This design was run with modified .lib files in place of the original ASAP7 PDK's. Gate delays, capacitances and power were changed (see the excerpt below), so these are not the results of the original ASAP7. The PDK's .lef, .gds and wire RC files are unchanged.

===== config.mk =====
export PLATFORM = asap7
export DESIGN_NAME = johnson_decode
export DESIGN_NICKNAME = d
export VERILOG_FILES = /design/src/rtl/jc_pkg.sv /design/src/rtl/johnson_code_chk.sv /design/src/rtl/johnson_decode.sv
export SDC_FILE = /design/constraint.sdc
export NUM_CORES = 1
export LEC_CHECK = 0
export BUFFER_PORTS_ARGS = -buffer_cell BUFx4_ASAP7_75t_R
export CORE_UTILIZATION = 60
export CORNER = TC
export CTS_BUF_LIST = BUFx4_ASAP7_75t_R BUFx8_ASAP7_75t_R
export CTS_CLUSTER_DIAMETER = 15
export CTS_CLUSTER_SIZE = 25
export DETAILED_ROUTE_END_ITERATION = 10
export PLACE_DENSITY = 0.84
export SKIP_CTS_REPAIR_TIMING = 1
export SYNTH_ARGS = -nofsm -noshare
export SYNTH_HDL_FRONTEND = slang
export SYNTH_SLANG_ARGS = --single-unit
export TC_NLDM_LIB_FILES = /design/modified/asap7sc7p5t_AO_RVT_TT_nldm_211120.lib /design/modified/asap7sc7p5t_INVBUF_RVT_TT_nldm_220122.lib /design/modified/asap7sc7p5t_OA_RVT_TT_nldm_211120.lib /design/modified/asap7sc7p5t_SIMPLE_RVT_TT_nldm_211120.lib /design/modified/asap7sc7p5t_SEQ_RVT_TT_nldm_220123.lib

===== constraint.sdc =====
# times in ps, capacitances in fF
create_clock -name clk -period 2040 [get_ports clk]
set_clock_uncertainty 15 [all_clocks]
set_input_delay 306 -clock clk [delete_from_list [all_inputs] [get_ports clk]]
set_output_delay 306 -clock clk [all_outputs]
set_load 5 [all_outputs]

===== src/rtl/jc_pkg.sv =====
// Shared types and helpers for the Johnson-code receive path.
// Widths up to JC_MAX_W are supported by the helper functions.
package jc_pkg;

  localparam int JC_MAX_W = 32;

  typedef enum logic {
    JC_SEARCH,
    JC_LOCKED
  } jc_state_e;

  function automatic int jc_iw(input int w);
    return $clog2(2 * w);
  endfunction

  // Legal Johnson codes have at most one bit transition along the bus.
  function automatic logic jc_legal(
    input logic [0:JC_MAX_W-1] code,
    input int                  w
  );
    int t;
    t = 0;
    for (int i = 1; i < JC_MAX_W; i++) begin
      if (i < w && code[i] != code[i-1]) t++;
    end
    return (t <= 1);
  endfunction

  function automatic logic [7:0] jc_to_idx(
    input logic [0:JC_MAX_W-1] code,
    input int                  w
  );
    int ones;
    int n;
    ones = 0;
    for (int i = 0; i < JC_MAX_W; i++) begin
      if (i < w && code[i]) ones++;
    end
    if (code[0]) n = ones;
    else n = (w + (w - ones)) % (2 * w);
    return 8'(n);
  endfunction

endpackage


===== src/rtl/johnson_code_chk.sv =====
// Combinational legality check and phase decode of one Johnson code.
module johnson_code_chk
  import jc_pkg::*;
#(
  parameter int WIDTH = 8,
  parameter int IW    = 4
) (
  input  logic [0:WIDTH-1] jc_in,
  output logic             legal,
  output logic [IW-1:0]    idx
);

  logic [0:JC_MAX_W-1] code;
  logic [7:0]          full;

  always_comb begin
    code            = '0;
    code[0:WIDTH-1] = jc_in;
    full            = jc_to_idx(code, WIDTH);
    idx             = full[IW-1:0];
    legal           = jc_legal(code, WIDTH);
  end

endmodule


===== src/rtl/johnson_decode.sv =====
// Johnson bus receiver: decode, step check and SEARCH/LOCKED tracking.
// Optional JC_ERR_COUNT_EN adds a saturating err_cnt output.
module johnson_decode
  import jc_pkg::*;
#(
  parameter int WIDTH    = 8,
  parameter int LOCK_CNT = 4,
  parameter int MISS_MAX = 2,
  localparam int IW      = jc_iw(WIDTH)
) (
  input  logic             clk,
  input  logic             r,
  input  logic [0:WIDTH-1] jc_in,
  input  logic             in_valid,
  output logic [IW-1:0]    idx,
  output logic             idx_valid,
  output logic             code_err,
  output logic             step_err,
  output logic             locked
`ifdef JC_ERR_COUNT_EN
  ,
  output logic [15:0]      err_cnt
`endif
);

  localparam int GW = $clog2(LOCK_CNT + 1);
  localparam int MW = $clog2(MISS_MAX + 1);

  logic          legal;
  logic [IW-1:0] chk_idx;
  logic [IW-1:0] nxt_idx;
  logic          good_step;
  logic          bad_samp;

  jc_state_e     state_q, state_d;
  logic [GW-1:0] good_q, good_d;
  logic [MW-1:0] miss_q, miss_d;
  logic          have_prev_q, have_prev_d;
  logic [IW-1:0] idx_q, idx_d;
  logic          idx_valid_q, idx_valid_d;
  logic          code_err_q, code_err_d;
  logic          step_err_q, step_err_d;

  johnson_code_chk #(
    .WIDTH (WIDTH),
    .IW    (IW)
  ) u_chk (
    .jc_in (jc_in),
    .legal (legal),
    .idx   (chk_idx)
  );

  // idx_q doubles as the previous index since it holds on illegal codes
  assign nxt_idx = (idx_q == IW'(2 * WIDTH - 1)) ? '0 : idx_q + 1'b1;
  assign good_step = legal && have_prev_q && (chk_idx == nxt_idx);
  assign bad_samp  = !legal || (have_prev_q && (chk_idx != nxt_idx));

  always_comb begin
    state_d     = state_q;
    good_d      = good_q;
    miss_d      = miss_q;
    have_prev_d = have_prev_q;
    idx_d       = idx_q;
    idx_valid_d = 1'b0;
    code_err_d  = 1'b0;
    step_err_d  = 1'b0;
    if (in_valid) begin
      code_err_d  = !legal;
      idx_valid_d = legal;
      step_err_d  = legal && bad_samp;
      if (legal) idx_d = chk_idx;
      unique case (state_q)
        JC_SEARCH: begin
          if (legal) have_prev_d = 1'b1;
          if (bad_samp) begin
            good_d = '0;
          end else if (good_step) begin
            if (good_q == GW'(LOCK_CNT - 1)) begin
              state_d = JC_LOCKED;
              good_d  = '0;
            end else begin
              good_d = good_q + 1'b1;
            end
          end
        end
        JC_LOCKED: begin
          if (bad_samp) begin
            if (miss_q == MW'(MISS_MAX - 1)) begin
              state_d     = JC_SEARCH;
              miss_d      = '0;
              good_d      = '0;
              have_prev_d = 1'b0;
            end else begin
              miss_d = miss_q + 1'b1;
            end
          end else if (good_step) begin
            miss_d = '0;
          end
        end
      endcase
    end
  end

  always_ff @(posedge clk) begin
    if (r) begin
      state_q     <= JC_SEARCH;
      good_q      <= '0;
      miss_q      <= '0;
      have_prev_q <= 1'b0;
      idx_q       <= '0;
      idx_valid_q <= 1'b0;
      code_err_q  <= 1'b0;
      step_err_q  <= 1'b0;
    end else begin
      state_q     <= state_d;
      good_q      <= good_d;
      miss_q      <= miss_d;
      have_prev_q <= have_prev_d;
      idx_q       <= idx_d;
      idx_valid_q <= idx_valid_d;
      code_err_q  <= code_err_d;
      step_err_q  <= step_err_d;
    end
  end

  assign idx       = idx_q;
  assign idx_valid = idx_valid_q;
  assign code_err  = code_err_q;
  assign step_err  = step_err_q;
  assign locked    = (state_q == JC_LOCKED);

`ifdef JC_ERR_COUNT_EN
  logic [15:0] err_cnt_q, err_cnt_d;

  always_comb begin
    err_cnt_d = err_cnt_q;
    if ((code_err_d || step_err_d) && err_cnt_q != 16'hFFFF)
      err_cnt_d = err_cnt_q + 16'd1;
  end

  always_ff @(posedge clk) begin
    if (r) err_cnt_q <= '0;
    else   err_cnt_q <= err_cnt_d;
  end

  assign err_cnt = err_cnt_q;
`endif

endmodule


===== asap7_excerpts/config.mk =====
# Excerpt of asap7/config.mk
# A value set with ?= is a default, which the design's own settings replace.
export DONT_USE_CELLS          = *x1p*_ASAP7* *xp*_ASAP7*
export DONT_USE_CELLS          += SDF* ICG*
export IO_PLACER_H             ?= M4
export IO_PLACER_V             ?= M5
export PLACE_DENSITY ?= 0.60
export MIN_ROUTING_LAYER       ?= M2
export MIN_CLK_ROUTING_LAYER   ?= M4
export MAX_ROUTING_LAYER       ?= M7

===== asap7_excerpts/tech.lef =====
# Excerpt of asap7/lef/asap7_tech_1x_201209.lef
LAYER M2
  TYPE ROUTING ;
  DIRECTION HORIZONTAL ;
  WIDTH 0.018 ;
  PITCH 0.045 0.036 ;
END M2
LAYER M3
  TYPE ROUTING ;
  DIRECTION VERTICAL ;
  PITCH 0.036 ;
  WIDTH 0.018 ;
END M3
LAYER M4
  TYPE ROUTING ;
  DIRECTION HORIZONTAL ;
  PITCH 0.048 ;
  WIDTH 0.024 ;
END M4
LAYER M5
  TYPE ROUTING ;
  DIRECTION VERTICAL ;
  PITCH 0.048 ;
  WIDTH 0.024 ;
END M5
LAYER M6
  TYPE ROUTING ;
  DIRECTION HORIZONTAL ;
  PITCH 0.064 ;
  WIDTH 0.032 ;
END M6
LAYER M7
  TYPE ROUTING ;
  DIRECTION VERTICAL ;
  PITCH 0.064 ;
  WIDTH 0.032 ;
  TYPE ROUTING ;
  DIRECTION VERTICAL ;
END M7
# Excerpt of asap7/lef/asap7sc7p5t_28_R_1x_220121a.lef
SITE asap7sc7p5t
  CLASS CORE ;
  SIZE 0.054 BY 0.270 ;
END asap7sc7p5t

===== asap7_excerpts/setRC.tcl =====
# Excerpt of asap7/setRC.tcl
# Resistance in kohm and capacitance in fF, per um of wire. Final timing uses extracted values instead.
set_layer_rc -layer M2 -resistance 4.62311E-02 -capacitance 1.84542E-01
set_layer_rc -layer M3 -resistance 3.63251E-02 -capacitance 1.53955E-01
set_layer_rc -layer M4 -resistance 2.03083E-02 -capacitance 1.89434E-01
set_layer_rc -layer M5 -resistance 1.93005E-02 -capacitance 1.71593E-01
set_layer_rc -layer M6 -resistance 1.18619E-02 -capacitance 1.76146E-01
set_layer_rc -layer M7 -resistance 1.25311E-02 -capacitance 1.47030E-01
set_wire_rc -signal -resistance 3.23151E-02 -capacitance 1.73323E-01
set_wire_rc -clock -resistance 5.13971E-02 -capacitance 1.44549E-01

===== asap7_excerpts/modified/cells.lib =====
/* modified .lib: these are not the original PDK's values */
/* An excerpt, not the whole library; the values are the modified ones that the flow read. Cells:
   for some kinds of gate, the type with the most total area after synthesis of the first run. It
   also covers part of the worst setup path after synthesis of the first run. Delay tables are given
   for some arcs of that path, cut to the rows and columns near its slews and loads. Where several
   tables fit an arc's edges, the slowest sets its delay; tables that set no delay on this path are
   left out. Further tables are examples, with their first few index points only. All files have the
   units and conditions of the first. Other cells, attributes and tables are omitted. */
/* /design/modified/asap7sc7p5t_AO_RVT_TT_nldm_211120.lib (modified) */
library (asap7sc7p5t_AO_RVT_TT_nldm_211120) {
  delay_model : table_lookup;
  capacitive_load_unit (1,ff);
  leakage_power_unit : "1pW";
  time_unit : "1ps";
  voltage_unit : "1V";
  input_threshold_pct_fall : 50;
  input_threshold_pct_rise : 50;
  nom_voltage : 0.7;
  output_threshold_pct_fall : 50;
  output_threshold_pct_rise : 50;
  slew_lower_threshold_pct_fall : 10;
  slew_lower_threshold_pct_rise : 10;
  slew_upper_threshold_pct_fall : 90;
  slew_upper_threshold_pct_rise : 90;
  lu_table_template (delay_template_7x7_x1) {
    variable_1 : input_net_transition;
    variable_2 : total_output_net_capacitance;
  }
  cell (AO21x1_ASAP7_75t_R) {
    area : 0.08748;
    leakage_power () {
      value : 178.36;
    }
    pin (Y) {
      direction : output;
      function : "(A1 * A2) + (B)";
    }
    pin (A1) {
      direction : input;
      capacitance : 0.622748;
    }
    pin (A2) {
      direction : input;
      capacitance : 0.638422;
    }
    pin (B) {
      direction : input;
      capacitance : 0.639225;
    }
  }
  cell (AO31x2_ASAP7_75t_R) {
    area : 0.23328;
    pin (Y) {
      direction : output;
      function : "(A1 * A2 * A3) + (B)";
      timing () {
        related_pin : "A3";
        timing_sense : positive_unate;
        timing_type : combinational;
        cell_fall (delay_template_7x7_x1) {
          index_1 ("5, 10, 20, 40");
          index_2 ("2.88, 5.76");
          values ( \
            "19.8334, 24.3302", \
            "21.044, 25.5402", \
            "23.285, 27.7769", \
            "27.1977, 31.741" \
          );
        }
      }
    }
    pin (A1) {
      direction : input;
      capacitance : 1.24047;
    }
    pin (A2) {
      direction : input;
      capacitance : 1.15465;
    }
    pin (A3) {
      direction : input;
      capacitance : 1.14313;
    }
    pin (B) {
      direction : input;
      capacitance : 1.02119;
    }
  }
}
/* /design/modified/asap7sc7p5t_INVBUF_RVT_TT_nldm_220122.lib (modified) */
library (asap7sc7p5t_INVBUF_RVT_TT_nldm_211120) {
  lu_table_template (delay_template_7x7_x1) {
    variable_1 : input_net_transition;
    variable_2 : total_output_net_capacitance;
  }
  power_lut_template (power_template_7x7_x1) {
    variable_1 : input_transition_time;
    variable_2 : total_output_net_capacitance;
  }
  cell (BUFx2_ASAP7_75t_R) {
    area : 0.0729;
    leakage_power () {
      value : 163.711;
    }
    pin (Y) {
      direction : output;
      function : "A";
    }
    pin (A) {
      direction : input;
      capacitance : 0.758676;
    }
  }
  cell (BUFx6f_ASAP7_75t_R) {
    area : 0.1458;
    pin (Y) {
      direction : output;
      function : "A";
      timing () {
        related_pin : "A";
        timing_sense : positive_unate;
        timing_type : combinational;
        cell_fall (delay_template_7x7_x1) {
          index_1 ("5, 10, 20");
          index_2 ("2.88, 5.76, 11.52, 23.04");
          values ( \
            "21.881, 24.9839, 30.1725, 39.4339", \
            "24.4064, 27.512, 32.711, 41.9866", \
            "29.3394, 32.4009, 37.6004, 46.854" \
          );
        }
      }
    }
    pin (A) {
      direction : input;
      capacitance : 1.70808;
    }
  }
  cell (INVx1_ASAP7_75t_R) {
    area : 0.04374;
    leakage_power () {
      value : 112.549;
    }
    pin (Y) {
      direction : output;
      function : "!A";
      timing () {
        related_pin : "A";
        timing_sense : negative_unate;
        timing_type : combinational;
        cell_rise (delay_template_7x7_x1) {
          index_1 ("10, 20, 40");
          index_2 ("5.76, 11.52");
          values ( \
            "26.1516, 46.8118", \
            "29.5363, 50.088", \
            "36.3653, 56.8868" \
          );
        }
      }
      internal_power () {
        related_pin : "A";
        rise_power (power_template_7x7_x1) {
          index_1 ("5, 10");
          index_2 ("0.72, 1.44, 2.88");
          values ( \
            "0.126439, 0.129747, 0.131982", \
            "0.120886, 0.124008, 0.124963" \
          );
        }
      }
    }
    pin (A) {
      direction : input;
      capacitance : 0.719116;
    }
  }
}
/* /design/modified/asap7sc7p5t_OA_RVT_TT_nldm_211120.lib (modified) */
library (asap7sc7p5t_OA_RVT_TT_nldm_211120) {
  lu_table_template (delay_template_7x7_x1) {
    variable_1 : input_net_transition;
    variable_2 : total_output_net_capacitance;
  }
  cell (OA211x2_ASAP7_75t_R) {
    area : 0.11664;
    leakage_power () {
      value : 217.071;
    }
    pin (Y) {
      direction : output;
      function : "(A1 * B * C) + (A2 * B * C)";
      timing () {
        related_pin : "A2";
        timing_sense : positive_unate;
        timing_type : combinational;
        cell_fall (delay_template_7x7_x1) {
          index_1 ("5, 10, 20");
          index_2 ("1.44, 2.88");
          values ( \
            "36.2915, 40.8574", \
            "37.82, 42.3724", \
            "41.1625, 45.7099" \
          );
        }
      }
    }
    pin (A1) {
      direction : input;
      capacitance : 0.536901;
    }
    pin (A2) {
      direction : input;
      capacitance : 0.568599;
    }
    pin (B) {
      direction : input;
      capacitance : 0.433193;
    }
    pin (C) {
      direction : input;
      capacitance : 0.444899;
    }
  }
}
/* /design/modified/asap7sc7p5t_SIMPLE_RVT_TT_nldm_211120.lib (modified) */
library (asap7sc7p5t_SIMPLE_RVT_TT_nldm_211120) {
  lu_table_template (delay_template_7x7_x1) {
    variable_1 : input_net_transition;
    variable_2 : total_output_net_capacitance;
  }
  power_lut_template (power_template_7x7_x1) {
    variable_1 : input_transition_time;
    variable_2 : total_output_net_capacitance;
  }
  cell (AND3x1_ASAP7_75t_R) {
    area : 0.08748;
    leakage_power () {
      value : 130.988;
    }
    pin (Y) {
      direction : output;
      function : "(A * B * C)";
      timing () {
        related_pin : "A";
        timing_sense : positive_unate;
        timing_type : combinational;
        cell_rise (delay_template_7x7_x1) {
          index_1 ("5, 10");
          index_2 ("0.72, 1.44, 2.88");
          values ( \
            "18.8368, 22.0896, 27.6526", \
            "19.9511, 23.2447, 28.7438" \
          );
        }
      }
    }
    pin (A) {
      direction : input;
      capacitance : 0.695911;
    }
    pin (B) {
      direction : input;
      capacitance : 0.652558;
    }
    pin (C) {
      direction : input;
      capacitance : 0.651702;
    }
  }
  cell (FAx1_ASAP7_75t_R) {
    area : 0.20412;
    pin (CON) {
      direction : output;
      function : "(!A * !B) + (!A * !CI) + (!B * !CI)";
    }
    pin (SN) {
      direction : output;
      function : "(A * B * !CI) + (A * !B * CI) + (!A * B * CI) + (!A * !B * !CI)";
      timing () {
        related_pin : "CI";
        timing_sense : positive_unate;
        timing_type : combinational;
        when : "(A * !B)";
        cell_rise (delay_template_7x7_x1) {
          index_1 ("20, 40, 80");
          index_2 ("1.44, 2.88, 5.76, 11.52");
          values ( \
            "47.6644, 71.0999, 118.242, 211.684", \
            "53.2053, 77.0181, 123.59, 217.345", \
            "62.4005, 88.3944, 135.74, 229.036" \
          );
        }
      }
    }
    pin (A) {
      direction : input;
      capacitance : 2.06446;
    }
    pin (B) {
      direction : input;
      capacitance : 2.25628;
    }
    pin (CI) {
      direction : input;
      capacitance : 1.68874;
    }
  }
  cell (MAJx2_ASAP7_75t_R) {
    area : 0.13122;
    leakage_power () {
      value : 251.7;
    }
    pin (Y) {
      direction : output;
      function : "(A * B) + (A * C) + (B * C)";
    }
    pin (A) {
      direction : input;
      capacitance : 0.675308;
    }
    pin (B) {
      direction : input;
      capacitance : 1.27431;
    }
    pin (C) {
      direction : input;
      capacitance : 1.08368;
    }
  }
  cell (NAND2x1_ASAP7_75t_R) {
    area : 0.08748;
    leakage_power () {
      value : 155.1;
    }
    pin (Y) {
      direction : output;
      function : "(!A) + (!B)";
      timing () {
        related_pin : "A";
        timing_sense : negative_unate;
        timing_type : combinational;
        cell_rise (delay_template_7x7_x1) {
          index_1 ("5, 10");
          index_2 ("0.72, 1.44");
          values ( \
            "15.2543, 19.6117", \
            "17.776, 22.2764" \
          );
        }
      }
    }
    pin (A) {
      direction : input;
      capacitance : 0.950576;
    }
    pin (B) {
      direction : input;
      capacitance : 0.950718;
    }
  }
  cell (NOR2x1_ASAP7_75t_R) {
    area : 0.08748;
    leakage_power () {
      value : 100.937;
    }
    pin (Y) {
      direction : output;
      function : "(!A * !B)";
      timing () {
        related_pin : "A";
        timing_sense : negative_unate;
        timing_type : combinational;
        cell_rise (delay_template_7x7_x1) {
          index_1 ("5, 10, 20");
          index_2 ("0.72, 1.44");
          values ( \
            "10.8255, 14.098", \
            "12.5793, 15.8777", \
            "15.3639, 19.0341" \
          );
        }
      }
    }
    pin (A) {
      direction : input;
      capacitance : 1.36185;
    }
    pin (B) {
      direction : input;
      capacitance : 1.38336;
    }
  }
  cell (OR3x1_ASAP7_75t_R) {
    area : 0.08748;
    leakage_power () {
      value : 239.063;
    }
    pin (Y) {
      direction : output;
      function : "(A) + (B) + (C)";
      timing () {
        related_pin : "A";
        timing_sense : positive_unate;
        timing_type : combinational;
        cell_rise (delay_template_7x7_x1) {
          index_1 ("5, 10, 20");
          index_2 ("0.72, 1.44");
          values ( \
            "19.5579, 24.0565", \
            "22.0212, 26.5113", \
            "26.2474, 30.7484" \
          );
        }
      }
    }
    pin (A) {
      direction : input;
      capacitance : 0.615169;
    }
    pin (B) {
      direction : input;
      capacitance : 0.575184;
    }
    pin (C) {
      direction : input;
      capacitance : 0.575482;
    }
  }
  cell (XNOR2x1_ASAP7_75t_R) {
    area : 0.17496;
    pin (Y) {
      direction : output;
      function : "(A * B) + (!A * !B)";
      timing () {
        related_pin : "A";
        timing_sense : negative_unate;
        timing_type : combinational;
        when : "!B";
        cell_rise (delay_template_7x7_x1) {
          index_1 ("10, 20, 40");
          index_2 ("5.76, 11.52");
          values ( \
            "44.9502, 76.9078", \
            "49.9343, 81.7385", \
            "59.3878, 91.0175" \
          );
        }
      }
    }
    pin (A) {
      direction : input;
      capacitance : 2.21856;
    }
    pin (B) {
      direction : input;
      capacitance : 2.21387;
    }
  }
  cell (XNOR2x2_ASAP7_75t_R) {
    area : 0.16038;
    leakage_power () {
      value : 409.209;
    }
    pin (Y) {
      direction : output;
      function : "(A * B) + (!A * !B)";
      internal_power () {
        related_pin : "B";
        when : "!A";
        rise_power (power_template_7x7_x1) {
          index_1 ("5, 10");
          index_2 ("1.44, 2.88");
          values ( \
            "0.489691, 0.497529", \
            "0.485732, 0.493245" \
          );
        }
      }
    }
    pin (A) {
      direction : input;
      capacitance : 1.42008;
    }
    pin (B) {
      direction : input;
      capacitance : 1.37291;
    }
  }
}
/* /design/modified/asap7sc7p5t_SEQ_RVT_TT_nldm_220123.lib (modified) */
library (asap7sc7p5t_SEQ_RVT_TT_nldm_220123) {
  lu_table_template (delay_template_7x7) {
    variable_1 : input_net_transition;
    variable_2 : total_output_net_capacitance;
  }
  power_lut_template (passive_power_template_7x1) {
    variable_1 : input_transition_time;
  }
  cell (DFFHQNx1_ASAP7_75t_R) {
    area : 0.2916;
    leakage_power () {
      value : 328.524;
    }
    pin (QN) {
      direction : output;
      function : "IQN";
      timing () {
        related_pin : "CLK";
        timing_sense : non_unate;
        timing_type : rising_edge;
        cell_rise (delay_template_7x7) {
          index_1 ("5, 10");
          index_2 ("0.72, 1.44");
          values ( \
            "64.7021, 71.4267", \
            "67.0836, 73.8158" \
          );
        }
      }
    }
    pin (CLK) {
      direction : input;
      capacitance : 0.526957;
      internal_power () {
        when : "(!D * !QN)";
        fall_power (passive_power_template_7x1) {
          index_1 ("5, 10, 20");
          values ( \
            "0.70582, 0.701598, 0.694342" \
          );
        }
      }
    }
    pin (D) {
      direction : input;
      capacitance : 0.620292;
    }
    ff (IQN,IQNN) {
      clocked_on : "CLK";
      next_state : "!D";
    }
  }
}

(results with the modified .lib)
# --- Yosys cells after proc, flatten, opt, wreduce, memory -nomap -nowiden ---
# Index checks and enable logic that the tools add are counted.
word_totals:
  regBits: 14
classes:
  n_addsub: 18
  n_lt_le_gt_ge: 1
  eq_ne: 16
  n_mux: 36
  bitwise: 2
  reduce_logical: 12
ops:
  columns: ["cell", "n"]
  rows:
  - ["2-to-1 mux 32 bit", 13]
  - ["adder 32 x 2 -> 32 bit, second input constant", 12]
  - ["adder 5 x 32 -> 32 bit, first input constant", 1]
  - ["<= comparator 32 x 2 -> 1 bit, second input constant", 1]
  - ["subtractor 5 x 32 -> 32 bit, first input constant", 1]
  - ["2-to-1 mux 3 bit", 5]
  - ["2-to-1 mux 1 bit", 10]
  - ["2-to-1 mux 4 bit", 2]
  - ["AND reduction 4 bit", 2]
  - ["inequality test 1 bit", 7]
  - ["2-to-1 mux 2 bit", 3]
  - ["one-hot mux 3 bit (2 select lines)", 1]
  - ["adder 4 x 1 -> 4 bit, second input constant", 1]
  - ["== test 4 bit", 1]
  - ["== test 4 bit, second input constant", 1]
  - ["logical AND 1 bit", 4]
  - ["inequality test 2 bit, second input constant", 2]
  - ["inequality test 4 bit", 1]
  - ["one-hot mux 1 bit (2 select lines)", 2]
  - ["adder 3 x 1 -> 3 bit, second input constant", 1]
  - ["== test 3 x 2 -> 1 bit, second input constant", 1]
  - ["inequality test 3 bit, second input constant", 1]
  - ["AND reduction 3 bit", 1]
  - ["adder 1 x 1 -> 2 bit, second input constant", 1]
  - ["9 further kinds", 10]

# --- Longest topological paths before layout ---
# Gate-level depths: netlist of the first run.
logic_depth:
  ltp_word: 23
  depth_mapped: 13

# --- Cells and area by module ---
# From an unflattened synthesis of the first run, not the netlist that was laid out.
unflattened:
  cells_unflattened: 183
  area_unflattened_um2: 21.258
modules_own_cells:
  columns: ["mod", "n_inst", "cells_per_inst", "area_per_inst_um2", "seq_area_each_um2"]
  rows:
  - ["johnson_decode", 1, 89, 10.979, 4.082]
  - ["johnson_code_chk", 1, 94, 10.279, 0.000]

# --- Least setup slack after synthesis of the first run ---
# No wires, ideal clock.
synth_path:
  kind: "input to register"
  startpoint: "in jc_in[0] in the netlist's numbering"
  endpoint: "reg state_q (netlist: locked)"
  setup_ps: 10.1
  t_arrival_ps: 895.5
  required_time_ps: 2014.9
  slack_ps: 1119.4
  stages: 12
  n_path_buf: 1
  cell_sequence: "BUFx6f > INVx1 > FAx1 > XNOR2x2 > OA33x2 > XNOR2x1 > XNOR2x2 > AO221x1 > OA211x2 > AO31x2 > AO21x1 > OA211x2"
synth_between:
  elab_chain_len: 23
  elab_cells_between_ends: 44
synth_lines:
  columns: ["item", "line_no", "text"]
  rows:
  - ["start, declared", "johnson_decode.sv:13", "input logic [0:WIDTH-1] jc_in,"]
  - ["2-to-1 mux 1 bit", "jc_pkg.sv:37", "if (i < w && code[i]) ones++;"]
  - ["adder 32 x 2 -> 32 bit", "jc_pkg.sv:37", null]
  - ["2-to-1 mux 32 bit", "jc_pkg.sv:37", null]
  - ["adder 32 x 2 -> 32 bit", "jc_pkg.sv:37", null]
  - ["2-to-1 mux 32 bit", "jc_pkg.sv:37", null]
  - ["adder 32 x 2 -> 32 bit", "jc_pkg.sv:37", null]
  - ["2-to-1 mux 32 bit", "jc_pkg.sv:37", null]
  - ["adder 32 x 2 -> 32 bit", "jc_pkg.sv:37", null]
  - ["[7 not listed]", null, null]
  - ["subtractor 5 x 32 -> 32 bit", "jc_pkg.sv:40", "else n = (w + (w - ones)) % (2 * w);"]
  - ["adder 5 x 32 -> 32 bit", "jc_pkg.sv:40", null]
  - ["2-to-1 mux 4 bit", "jc_pkg.sv:39", "if (code[0]) n = ones;"]
  - ["== test 4 bit or inequality test 4 bit (tied branches)", "johnson_decode.sv:55, johnson_decode.sv:56", null]
  - ["logical AND 1 bit (on tied branches)", "johnson_decode.sv:55, johnson_decode.sv:56", null]
  - ["2-to-1 mux 1 bit or logical OR 1 bit (tied branches)", "johnson_decode.sv:77, johnson_decode.sv:56", null]
  - ["2-to-1 mux 1 bit (on tied branches)", "johnson_decode.sv:75, johnson_decode.sv:87", null]
  - ["one-hot mux 1 bit (2 select lines) (*)", "johnson_decode.sv:72", "unique case (state_q)"]
  - ["end signal, assigned", "johnson_decode.sv:115", "state_q <= state_d;"]
  - ["end, declared", "johnson_decode.sv:35", "jc_state_e state_q, state_d;"]
# Every way passes the cells marked *; elsewhere a longest branch is shown, timed or not.
# A chain may end at the register's enable or synchronous reset.

# --- Final worst setup path of the first run ---
# Same ends and word-level chain as after synthesis.

# --- The excerpt's cells in the synthesized netlist of the first run ---
synth_cells_by_type:
  columns: ["cell_type", "n", "area_um2"]
  rows:
  - ["DFFHQNx1", 14, 4.082]
  - ["XNOR2x2", 10, 1.604]
  - ["INVx1", 27, 1.181]
  - ["OA211x2", 10, 1.166]
  - ["AND3x1", 13, 1.137]
  - ["AO21x1", 13, 1.137]
  - ["OR3x1", 13, 1.137]
  - ["NAND2x1", 9, 0.787]
  - ["NOR2x1", 8, 0.700]
  - ["AO31x2", 2, 0.467]
  - ["BUFx2", 5, 0.364]
  - ["XNOR2x1", 2, 0.350]
  - ["BUFx6f", 2, 0.292]
  - ["MAJx2", 2, 0.262]
  - ["FAx1", 1, 0.204]
  - ["other types (16)", 39, 4.651]
  - ["all cells", 170, 19.523]

# --- Slew, load and delay along the worst setup path after synthesis of the first run ---
# No wires, ideal clock.
synth_path_start:
  kind: "input to register"
  port_arrival_ps: 306.0
synth_arcs:
  columns: ["cell_type", "pins", "edges", "in_slew_ps", "output_load_fF", "arc_delay_ps"]
  rows:
  - ["BUFx6f", "A -> Y", "fall -> fall", 0.0, 7.74, 24.2]
  - ["INVx1", "A -> Y", "fall -> rise", 18.6, 6.13, 30.4]
  - ["FAx1", "CI -> SN", "rise -> rise", 51.0, 5.36, 120.5]
  - ["XNOR2x2", "B -> Y", "rise -> fall", 139.0, 1.17, 75.7]
  - ["OA33x2", "A3 -> Y", "fall -> fall", 18.6, 5.35, 61.5]
  - ["XNOR2x1", "A -> Y", "fall -> rise", 35.0, 6.09, 58.8]
  - ["XNOR2x2", "B -> Y", "rise -> fall", 87.9, 0.54, 66.2]
  - ["AO221x1", "C -> Y", "fall -> fall", 14.1, 0.44, 25.6]
  - ["OA211x2", "C -> Y", "fall -> fall", 9.1, 1.81, 45.3]
  - ["AO31x2", "A3 -> Y", "fall -> fall", 19.4, 5.51, 27.3]
  - ["AO21x1", "A2 -> Y", "fall -> fall", 19.7, 0.57, 19.2]
  - ["OA211x2", "A2 -> Y", "fall -> fall", 8.1, 0.62, 34.6]
synth_path_end:
  t_arrival_ps: 895.5
  required_time_ps: 2014.9
  slack_ps: 1119.4

(results with the modified .lib)
==> out/qor.txt, run 1 <==
First DRT Iteration DRCs: 49
I/O Buffers: 18
Final core occ: 73.0%
Commonest non-fill, non-tap cell in the layout: INVx1
Worst setup SP type: input port
Area share of the largest cell type after synthesis: 20.9%
CTS Buf Count: 3
GP Congestion: 0.516
Synth area leaders: DFFHQNx1 21%, XNOR2x2 8.2%, INVx1 6.0%
FMAX: 1.10 GHz
Cell family with most CP delay: compound AO/OA/AOI/OAI gates
N_diodes: 0
CP peak stage delay: 134 ps
Final ANT Viol Nets: 0
R2R Path Start: idx[1]$_SDFFE_PP0P_
Min-delay worst type: reg2reg
Register area share after synthesis: 20.9%
TritonRoute pass-1 iters: 2
Max Slew Vio Count: 0
CTS clk-pin slew, worst paths: 28 ps
Final setup fails: 0
Worst hold stages: 1
Final hold viol count: 0
Post-DP HPWL: 285 µm
Mapped Nets: 182
Fin crit period: 912 ps
Clock Sinks: 14
Die Area: 59.4 µm²
Hold path startpoint: miss_q[1]$_SDFFE_PP0P_
Ports: 19
Commonest non-fill, non-tap cells in the layout: 27 x INVx1, 21 x BUFx4, 14 x DFFHQNx1
Clock insertion delay at the later pin of the skew report: 74 ps
DR WL/cell: 1.59 µm
Routed wire length: 357 µm
Multi-input gate area: 13.6 µm²
Share of cells above drive strength 1: 33.5%
Die width: 7.70 µm
Crit Path Class: in2reg
CTS max path bufs: 2
Total global routing overflow: 0
Pwr Density: 1510 nW/µm²
Setup TNS Final: 0 ps
Crit path arrival time: 965 ps
DRC violations left: 0
Cell row count: 20
Slew HR: 47.6%
H-tree depth: 1
CP Capture Type: flip-flop
Initial Util: 63.8%
Unrepaired setup endpoints after global routing: false
Leakage: 28.0 nW
Status: finished, final reports clean
Die H: 7.70 µm
Post-synthesis cell count: 170
Number of global-route vias before repair: 1458
Top cell type by total area after synthesis: DFFHQNx1
Via Count: 1517
Slowest-stage cell, CP: FAx1
End of the worst register-to-register path: good_q[2]$_SDFFE_PP0P_
Layout area overhead: 14.5%
CORE AREA: 30.6 µm²
TritonCTS clock tree: built
Syn Area/Cell: 0.115 µm²
Nets: 198
Worst Path Required: 2094 ps
Max-cap violations: 0
R2R cell count: 7
Worst slew pin tran: 168 ps
Register area: 4.08 µm²
Worst path bufs/invs: 2
Yosys warning count: 1
Hold_ws: 55.2 ps
Routed vias/inst: 6.74
First-pass GRT wire length: 595 µm
CP Cell Sequence: BUFx4 > INVx1 > FAx1 > XNOR2x2 > OA33x2 > XNOR2x1 > XNOR2x2 > AO221x1 > OA211x2 > AO31x2 > AO21x1 > OA211x2
Hold Path Sink: miss_q[1]$_SDFFE_PP0P_
Maximum VDD drop: 913 µV
Gr usage total: 7.76%
Yosys reg bits: 14
Flop-to-flop setup slack: 1647 ps
Final Cycle Share: 44.7%
Post-Syn Area: 19.5 µm²
Largest net degree at the start of global routing: 16
Fill cell count: 152
Root buffer cell: BUFx4
Crit path max fanout: 11
Synth cell types: 31
-- final cells by class --
class | instances | share of cell area, %
well taps | 40 | 5.22
clock buffers | 4 | 2.15
flip-flops and latches | 14 | 18.3
inverters | 27 | 5.28
multi-input cells | 122 | 60.9
repair buffers | 18 | 8.22
-- worst register-to-register path, delay by kind of cell, from the launching register on --
| family | cells | stage delay (ps) |
|---|---|---|
| xor+xnor | 1 | 56 |
| flops | 1 | 94 |
| simple gates | 3 | 122 |
| compound gates | 3 | 94 |
-- state kept, by name, indices dropped and copies added (netlist names) --
register and count:
code_err 1, good_q 3, have_prev_q 1, idx 4
idx_valid 1, locked 1, miss_q 2, step_err 1
-- through the flow --
stage          power (W)  std cells  instance area, µm²  setup WS (ps)
3_5_place_dp   0.0000274        221                21.9           1057
2_1_floorplan  0.0000255        170                19.5           1119
6_report       0.0000337        225                22.4           1128
3_3_place_gp   0.0000271        221                21.9           1074
5_1_grt        0.0000346        225                22.4           1118
4_1_cts        0.0000337        225                22.4           1137
-- power breakdown --
part / internal, W / total, W / switching [W]
clock: 0.00000342 / 0.00000665 / 0.00000323
combinational: 0.00000735 / 0.0000163 / 0.00000894
sequential: 0.0000105 / 0.0000108 / 0.000000272
total: 0.0000213 / 0.0000337 / 0.0000124
-- logic make-up (layout without fill, tap and decap cells) --
| family | after synthesis | count (layout) | share of synthesized area (%) |
|---|---|---|---|
| AND/OR/NAND/NOR | 61 | 61 | 28.1 |
| flip-flops | 14 | 14 | 20.9 |
| XOR/XNOR | 13 | 13 | 10.8 |
| adder cells (fa/ha/maj) | 3 | 3 | 2.39 |
| AO/OA/AOI/OAI | 45 | 45 | 28.4 |
| buffers and inverters | 34 | 49 | 9.41 |
-- worst max-delay path by stage --
| stage | endpoint | from | cells after the start | slack, ps |
|---|---|---|---|---|
| floorplan | locked$_SDFFE_PP0P_ | jc_in[0] | 12 | 1119 |
| CTS | locked$_SDFFE_PP0P_ | jc_in[0] | 12 | 1137 |
| global placement | locked$_SDFFE_PP0P_ | jc_in[0] | 12 | 1074 |
| detailed placement | locked$_SDFFE_PP0P_ | jc_in[0] | 12 | 1057 |
| global route | locked$_SDFFE_PP0P_ | jc_in[0] | 12 | 1118 |
| finish | locked$_SDFFE_PP0P_ | jc_in[0] | 12 | 1128 |
-- cell usage after synthesis --
master    instances
AO21x1           13
DFFHQNx1         14
AOI21x1           3
AND3x1           13
OR4x1             1
OAI21x1           5
INVx1            27
BUFx6f            2
OA211x2          10
XNOR2x2          10
OA33x2            1
AND2x2            9
OR3x1            13
AO32x1            1
AO211x2           1
AND4x1            3
XOR2x2            1
AO221x1           4
OR2x2             1
FAx1              1
AO22x1            1
AND3x2            2
AND5x1            2
AO31x2            2
MAJx2             2
OA21x2            1
XNOR2x1           2
NOR2x1            8
AOI211x1          3
BUFx2             5
NAND2x1           9
-- routing by layer --
layer | part of all wire, % | routed length [µm] | up-vias | global-route usage, %
M1 | - | - | 619 | -
M2 | 35 | 126 | 807 | 15.9
M3 | 52 | 187 | 77 | 16.1
M4 | 9.5 | 34 | 14 | 3.08
M5 | 2.8 | 10 | 0 | 2.65
M6 | 0 | 0 | 0 | 0
M7 | 0 | 0 | - | 0
No activity file was read; power rests on OpenSTA's default activity.
==> inputs of run 2 (changes only) <==
Settings changed: ABC_AREA set to 1, CORE_UTILIZATION 60 to 54, PLACE_DENSITY 0.84 to 0.79.
Clock period 2040 ps to 762 ps, I/O delays scaled along.
(results with the modified .lib)
==> out/qor.txt, run 2 <==
Root buffer cell: BUFx4
Unrepaired setup endpoints after global routing: false
H-tree depth: 1
Commonest cells in the netlist: 50 x INVx1, 24 x AOI21x1, 16 x AO21x1
Most frequent cell after synthesis: INVx1
DRC violations left: 0
Tot Pwr: 0.0000835 W
Crit path arrival time: 671 ps
Worst Path Required: 802 ps
First DRT Iteration DRCs: 11
Max reg flops: 4
Routed wire length: 319 µm
Max Slew Vio Count: 0
Syn Area/Cell: 0.105 µm²
Ys async rst share: 0%
Register area share after synthesis: 19.3%
Initial Util: 57.3%
Crit path max fanout: 7
Post-Syn Area: 21.1 µm²
Simple-gate share of the synthesized area: 26.1%
XOR/XNOR Fraction of Synth Area: 3.80%
Leakage: 29.0 nW
TritonRoute pass-1 iters: 2
Max-cap violations: 0
Largest family of logic cells by synthesized area: compound AO/OA/AOI/OAI gates
Share of cells above drive strength 1: 28.3%
CTS clk-pin slew, worst paths: 26 ps
Mapped Nets: 213
Final ANT Viol Nets: 0
Worst slew pin tran: 102 ps
Most frequent CP cell: AOI21x1
Min-delay worst type: in2reg
CTS max path bufs: 2
Clock Sinks: 14
Gr usage total: 6.45%
Number of global-route vias before repair: 1454
Area share of fa/ha/maj cells after synthesis: 1.59%
TritonCTS clock tree: built
Die width: 8.25 µm
Synth Flop Type: DFFHQNx1
R2R Path Start: idx[1]$_SDFFE_PP0P_
First-pass GRT wire length: 580 µm
Yosys reg bits: 14
Layout area overhead: 14.0%
Post-DP HPWL: 275 µm
Final setup fails: 0
Clock insertion delay at the later pin of the skew report: 71 ps
Synth cell types: 29
Yosys warning count: 1
CP Capture Type: flip-flop
Post-synthesis cell count: 201
Setup TNS Final: 0 ps
Worst setup SP type: input port
Commonest non-fill, non-tap cell in the layout: INVx1
GP Congestion: 0.494
Crit path launch: jc_in[1]
Synth area leaders: DFFHQNx1 19%, AOI21x1 13%, INVx1 10%
Cell row count: 22
Crit Path Class: in2reg
Hold path startpoint: r
CORE AREA: 36.9 µm²
Slowest-stage cell, CP: FAx1
Final Cycle Share: 82.8%
Top cell type by total area after synthesis: DFFHQNx1
Die Area: 68.1 µm²
Status: finished, final reports clean
Area share of the largest cell type after synthesis: 19.3%
Nets: 233
Slew HR: 68.1%
I/O Buffers: 18
Die H: 8.25 µm
Fin crit period: 631 ps
Pwr Density: 3470 nW/µm²
Commonest non-fill, non-tap cells in the layout: 50 x INVx1, 24 x AOI21x1, 21 x BUFx4
Via Count: 1545
CTS Buf Count: 3
CP peak stage delay: 89 ps
Final hold viol count: 0
Maximum VDD drop: 939 µV
N_diodes: 0
Total global routing overflow: 0
FMAX: 1.59 GHz
DR WL/cell: 1.21 µm
Routed vias/inst: 5.87
Compound-cell area share of the yosys netlist: 35.1%
CP Cell Sequence: BUFx4 > INVx1 > FAx1 > AND2x2 > OAI21x1 > AOI21x1 > AOI21x1 > INVx1 > NOR2x1 > NOR2x2 > NAND2x2 > AOI21x1 > INVx1 > AOI211x1 > INVx1 > AOI211x1 > AOI21x1 > NOR2x2 > AOI21x1 > NAND2x1 > AOI21x1
Largest net degree at the start of global routing: 13
Ports: 19
==> run 2: changes by cell type after synthesis, sizes merged, moves of 5 or more <==
cell / before / now
AOI21: 3 / 24
INV: 27 / 54
NOR2: 8 / 14
OA211: 10 / 5
OR3: 13 / 1
XNOR2: 12 / 2
==> run 2: kinds of logic after synthesis <==
logic type / Yosys count
XOR/XNOR: 5
flip-flops: 14
adder cells (fa/ha/maj): 2
AND/OR/NAND/NOR: 57
AO/OA/AOI/OAI: 65
buffers and inverters: 58
==> run 2: where the power goes <==
| group | internal [W] | leakage (nW) | switching, W |
|---|---|---|---|
| registers | 0.0000283 | 4.43 | 0.00000100 |
| clock network | 0.00000568 | 0.430 | 0.00000732 |
| logic | 0.0000155 | 24.2 | 0.0000257 |
| total | 0.0000495 | 29.0 | 0.0000340 |
==> run 2: worst paths after layout <==
check / to / slack (ps) / depth (start not counted)
min reg2reg: miss_q[1]$_SDFFE_PP0P_ / 68 / 2
max: have_prev_q$_SDFFE_PP0P_ / 131 / 21
min: good_q[1]$_SDFFE_PP0P_ / 51 / 2
max reg2reg: have_prev_q$_SDFFE_PP0P_ / 358 / 12
==> run 2: worst max-delay path: cells and delay by family <==
family | cells | cell delay, ps
AND/OR/NAND/NOR | 6 | 181
AO/OA/AOI/OAI | 9 | 180
buffers and inverters | 5 | 102
adder cells (fa/ha/maj) | 1 | 89
==> run 2: per-stage QoR <==
stage / hold WS [ps] / setup WS [ps] / utilization (%) / cell area [µm²] / instances
floorplan: 64.3 / 45.2 / - / 21.1 / 201
global route: 52.5 / 102 / 65.3 / 24.1 / 263
finish: 51.1 / 131 / 65.3 / 24.1 / 263
detailed placement: 68.2 / 45.7 / 64.5 / 23.8 / 260
global placement: 67.9 / 58.2 / 64.5 / 23.8 / 260
CTS: 51.5 / 129 / 65.3 / 24.1 / 263
==> run 2: routing by layer <==
layer,global-route usage (%),wire length (µm),vias up
M6,0,0,0
M1,-,-,683
M2,14.8,136,807
M3,12.6,150,49
M4,1.66,24,6
M5,2.19,7,0
M7,0,0,-
==> run 2: area by class of cell <==
| class | instances | area (µm²) |
|---|---|---|
| Tap cell | 44 | 1.28 |
| Timing Repair Buffer | 19 | 1.92 |
| Clock buffer | 3 | 0.306 |
| Inverter | 54 | 2.43 |
| Fill cell | 218 | 12.8 |
| Sequential cell | 14 | 4.08 |
| Multi-Input combinational cell | 129 | 14.1 |
==> inputs of run 3 (changes only) <==
Settings changed: CORE_UTILIZATION 54 to 60, PLACE_DENSITY 0.79 to 0.83.
Clock period 762 ps to 610 ps, I/O delays scaled along.
(results with the modified .lib)
==> out/qor.txt, run 3 (synthesized netlist as in run 2, its figures left out) <==
Cell row count: 21
Commonest non-fill, non-tap cell in the layout: INVx1
Max Slew Vio Count: 0
Crit path arrival time: 627 ps
Final Cycle Share: 96.3%
Via Count: 1580
Multi-input gate area: 14.2 µm²
Worst slew pin tran: 102 ps
Crit path max fanout: 7
Largest net degree at the start of global routing: 13
Slew HR: 68.1%
TritonRoute pass-1 iters: 2
Worst setup SP type: input port
Maximum VDD drop: 3310 µV
Root buffer cell: BUFx4
Clock Sinks: 14
Ports: 19
GP Congestion: 0.486
CTS clk-pin slew, worst paths: 26 ps
Initial Util: 63.3%
First-pass GRT wire length: 630 µm
Total global routing overflow: 0
Post-DP HPWL: 303 µm
Hold_ws: 28.1 ps
Gr usage total: 7.61%
CTS max path bufs: 2
Fill cell count: 190
Share of cells above drive strength 1: 32.9%
CP Cell Sequence: BUFx4 > INVx2 > FAx1 > INVx1 > AND2x2 > OAI21x1 > AO21x1 > AOI21x1 > AND2x2 > NOR2x2 > AO21x1 > AND2x2 > AOI21x1 > AOI21x1 > INVx1 > AOI211x1 > AOI21x1 > NOR2x2 > AOI21x1 > NAND2x1 > AOI21x1
Cell area after layout: 25.3 µm²
CP peak stage delay: 86 ps
First DRT Iteration DRCs: 9
DRC violations left: 0
Final hold viol count: 0
Die width: 7.93 µm
Min-delay worst type: in2reg
Number of global-route vias before repair: 1635
Post-place instance area: 24.7 µm²
Most frequent CP cell: AOI21x1
Clock insertion delay at the later pin of the skew report: 72 ps
CP Capture Type: flip-flop
DR WL/cell: 1.27 µm
Commonest non-fill, non-tap cells in the layout: 46 x INVx1, 24 x AOI21x1, 20 x BUFx4
Nets: 238
Routed wire length: 338 µm
Worst Path Required: 650 ps
Status: finished, final reports clean
Die Area: 62.9 µm²
FMAX: 1.70 GHz
N_diodes: 0
Register area: 4.08 µm²
Layout area overhead: 19.7%
CORE AREA: 33.4 µm²
Max reg flops: 4
Fin crit period: 587 ps
Routed vias/inst: 5.92
Unrepaired setup endpoints after global routing: false
Final ANT Viol Nets: 0
Slowest-stage cell, CP: FAx1
I/O Buffers: 18
H-tree depth: 1
Pwr Density: 4440 nW/µm²
Tot Pwr: 0.000112 W
TritonCTS clock tree: built
Max-cap violations: 0
Crit Path Class: in2reg
Leakage: 31.3 nW
CTS Buf Count: 3
Final setup fails: 0
Die H: 7.93 µm
==> run 3: changes by cell type in the layout (fill, tap and decap cells not counted), sizes merged <==
| cell | previous run | this run |
|---|---|---|
| INV | 54 | 53 |
| CKINVDC | 0 | 1 |
| BUF | 22 | 28 |
==> run 3: worst max-delay path, delay by kind of cell <==
kind                       cells  cell delay [ps]
AOI/OAI and AO/OA             10              224
adders and majority gates      1               86
and+or+nand+nor                6              145
buffers and inverters          4               75
==> run 3: area by class of cell <==
type / count / share of cell area [%]
clock buffers: 4 / 1.90
repair buffers: 24 / 9.39
inverters: 54 / 11.5
flip-flops and latches: 14 / 16.1
multi-input cells: 129 / 56.3
well taps: 42 / 4.84
==> run 3: path summary, 6_finish.rpt <==
check,from,end,slack (ps),cells past startpoint
setup / recovery,jc_in[2],have_prev_q$_SDFFE_PP0P_,23,21
hold / removal,r,good_q[1]$_SDFFE_PP0P_,28,2
setup reg to reg,idx[1]$_SDFFE_PP0P_,have_prev_q$_SDFFE_PP0P_,203,12
hold reg to reg,miss_q[1]$_SDFFE_PP0P_,miss_q[1]$_SDFFE_PP0P_,68,2
==> run 3: report_power, final <==
group          switching (W)  leakage [nW]  total (W)  internal (W)
Combinational      0.0000337          26.2  0.0000545     0.0000208
Clock             0.00000987         0.716  0.0000213     0.0000114
Sequential        0.00000128          4.43  0.0000366     0.0000353
==> run 3: through the flow <==
step	utilization (%)	cells	setup slack [ps]	setup TNS (ps)
final	75.8	267	22.8	0
after global routing	75.8	267	3.48	0
after CTS	75.4	267	0.986	0
after detailed placement	74.0	263	-81.7	-529
after global placement	74.0	263	-68.2	-435
after floorplan	-	201	-26.8	-111
==> run 3: layer usage <==
layer | wire (µm) | vias up | global-route usage (%)
M7 | 0 | - | 0
M5 | 11 | 0 | 2.50
M3 | 180 | 45 | 17.4
M4 | 18 | 11 | 1.45
M2 | 127 | 830 | 15.2
M1 | - | 694 | -
M6 | 0 | 0 | 0
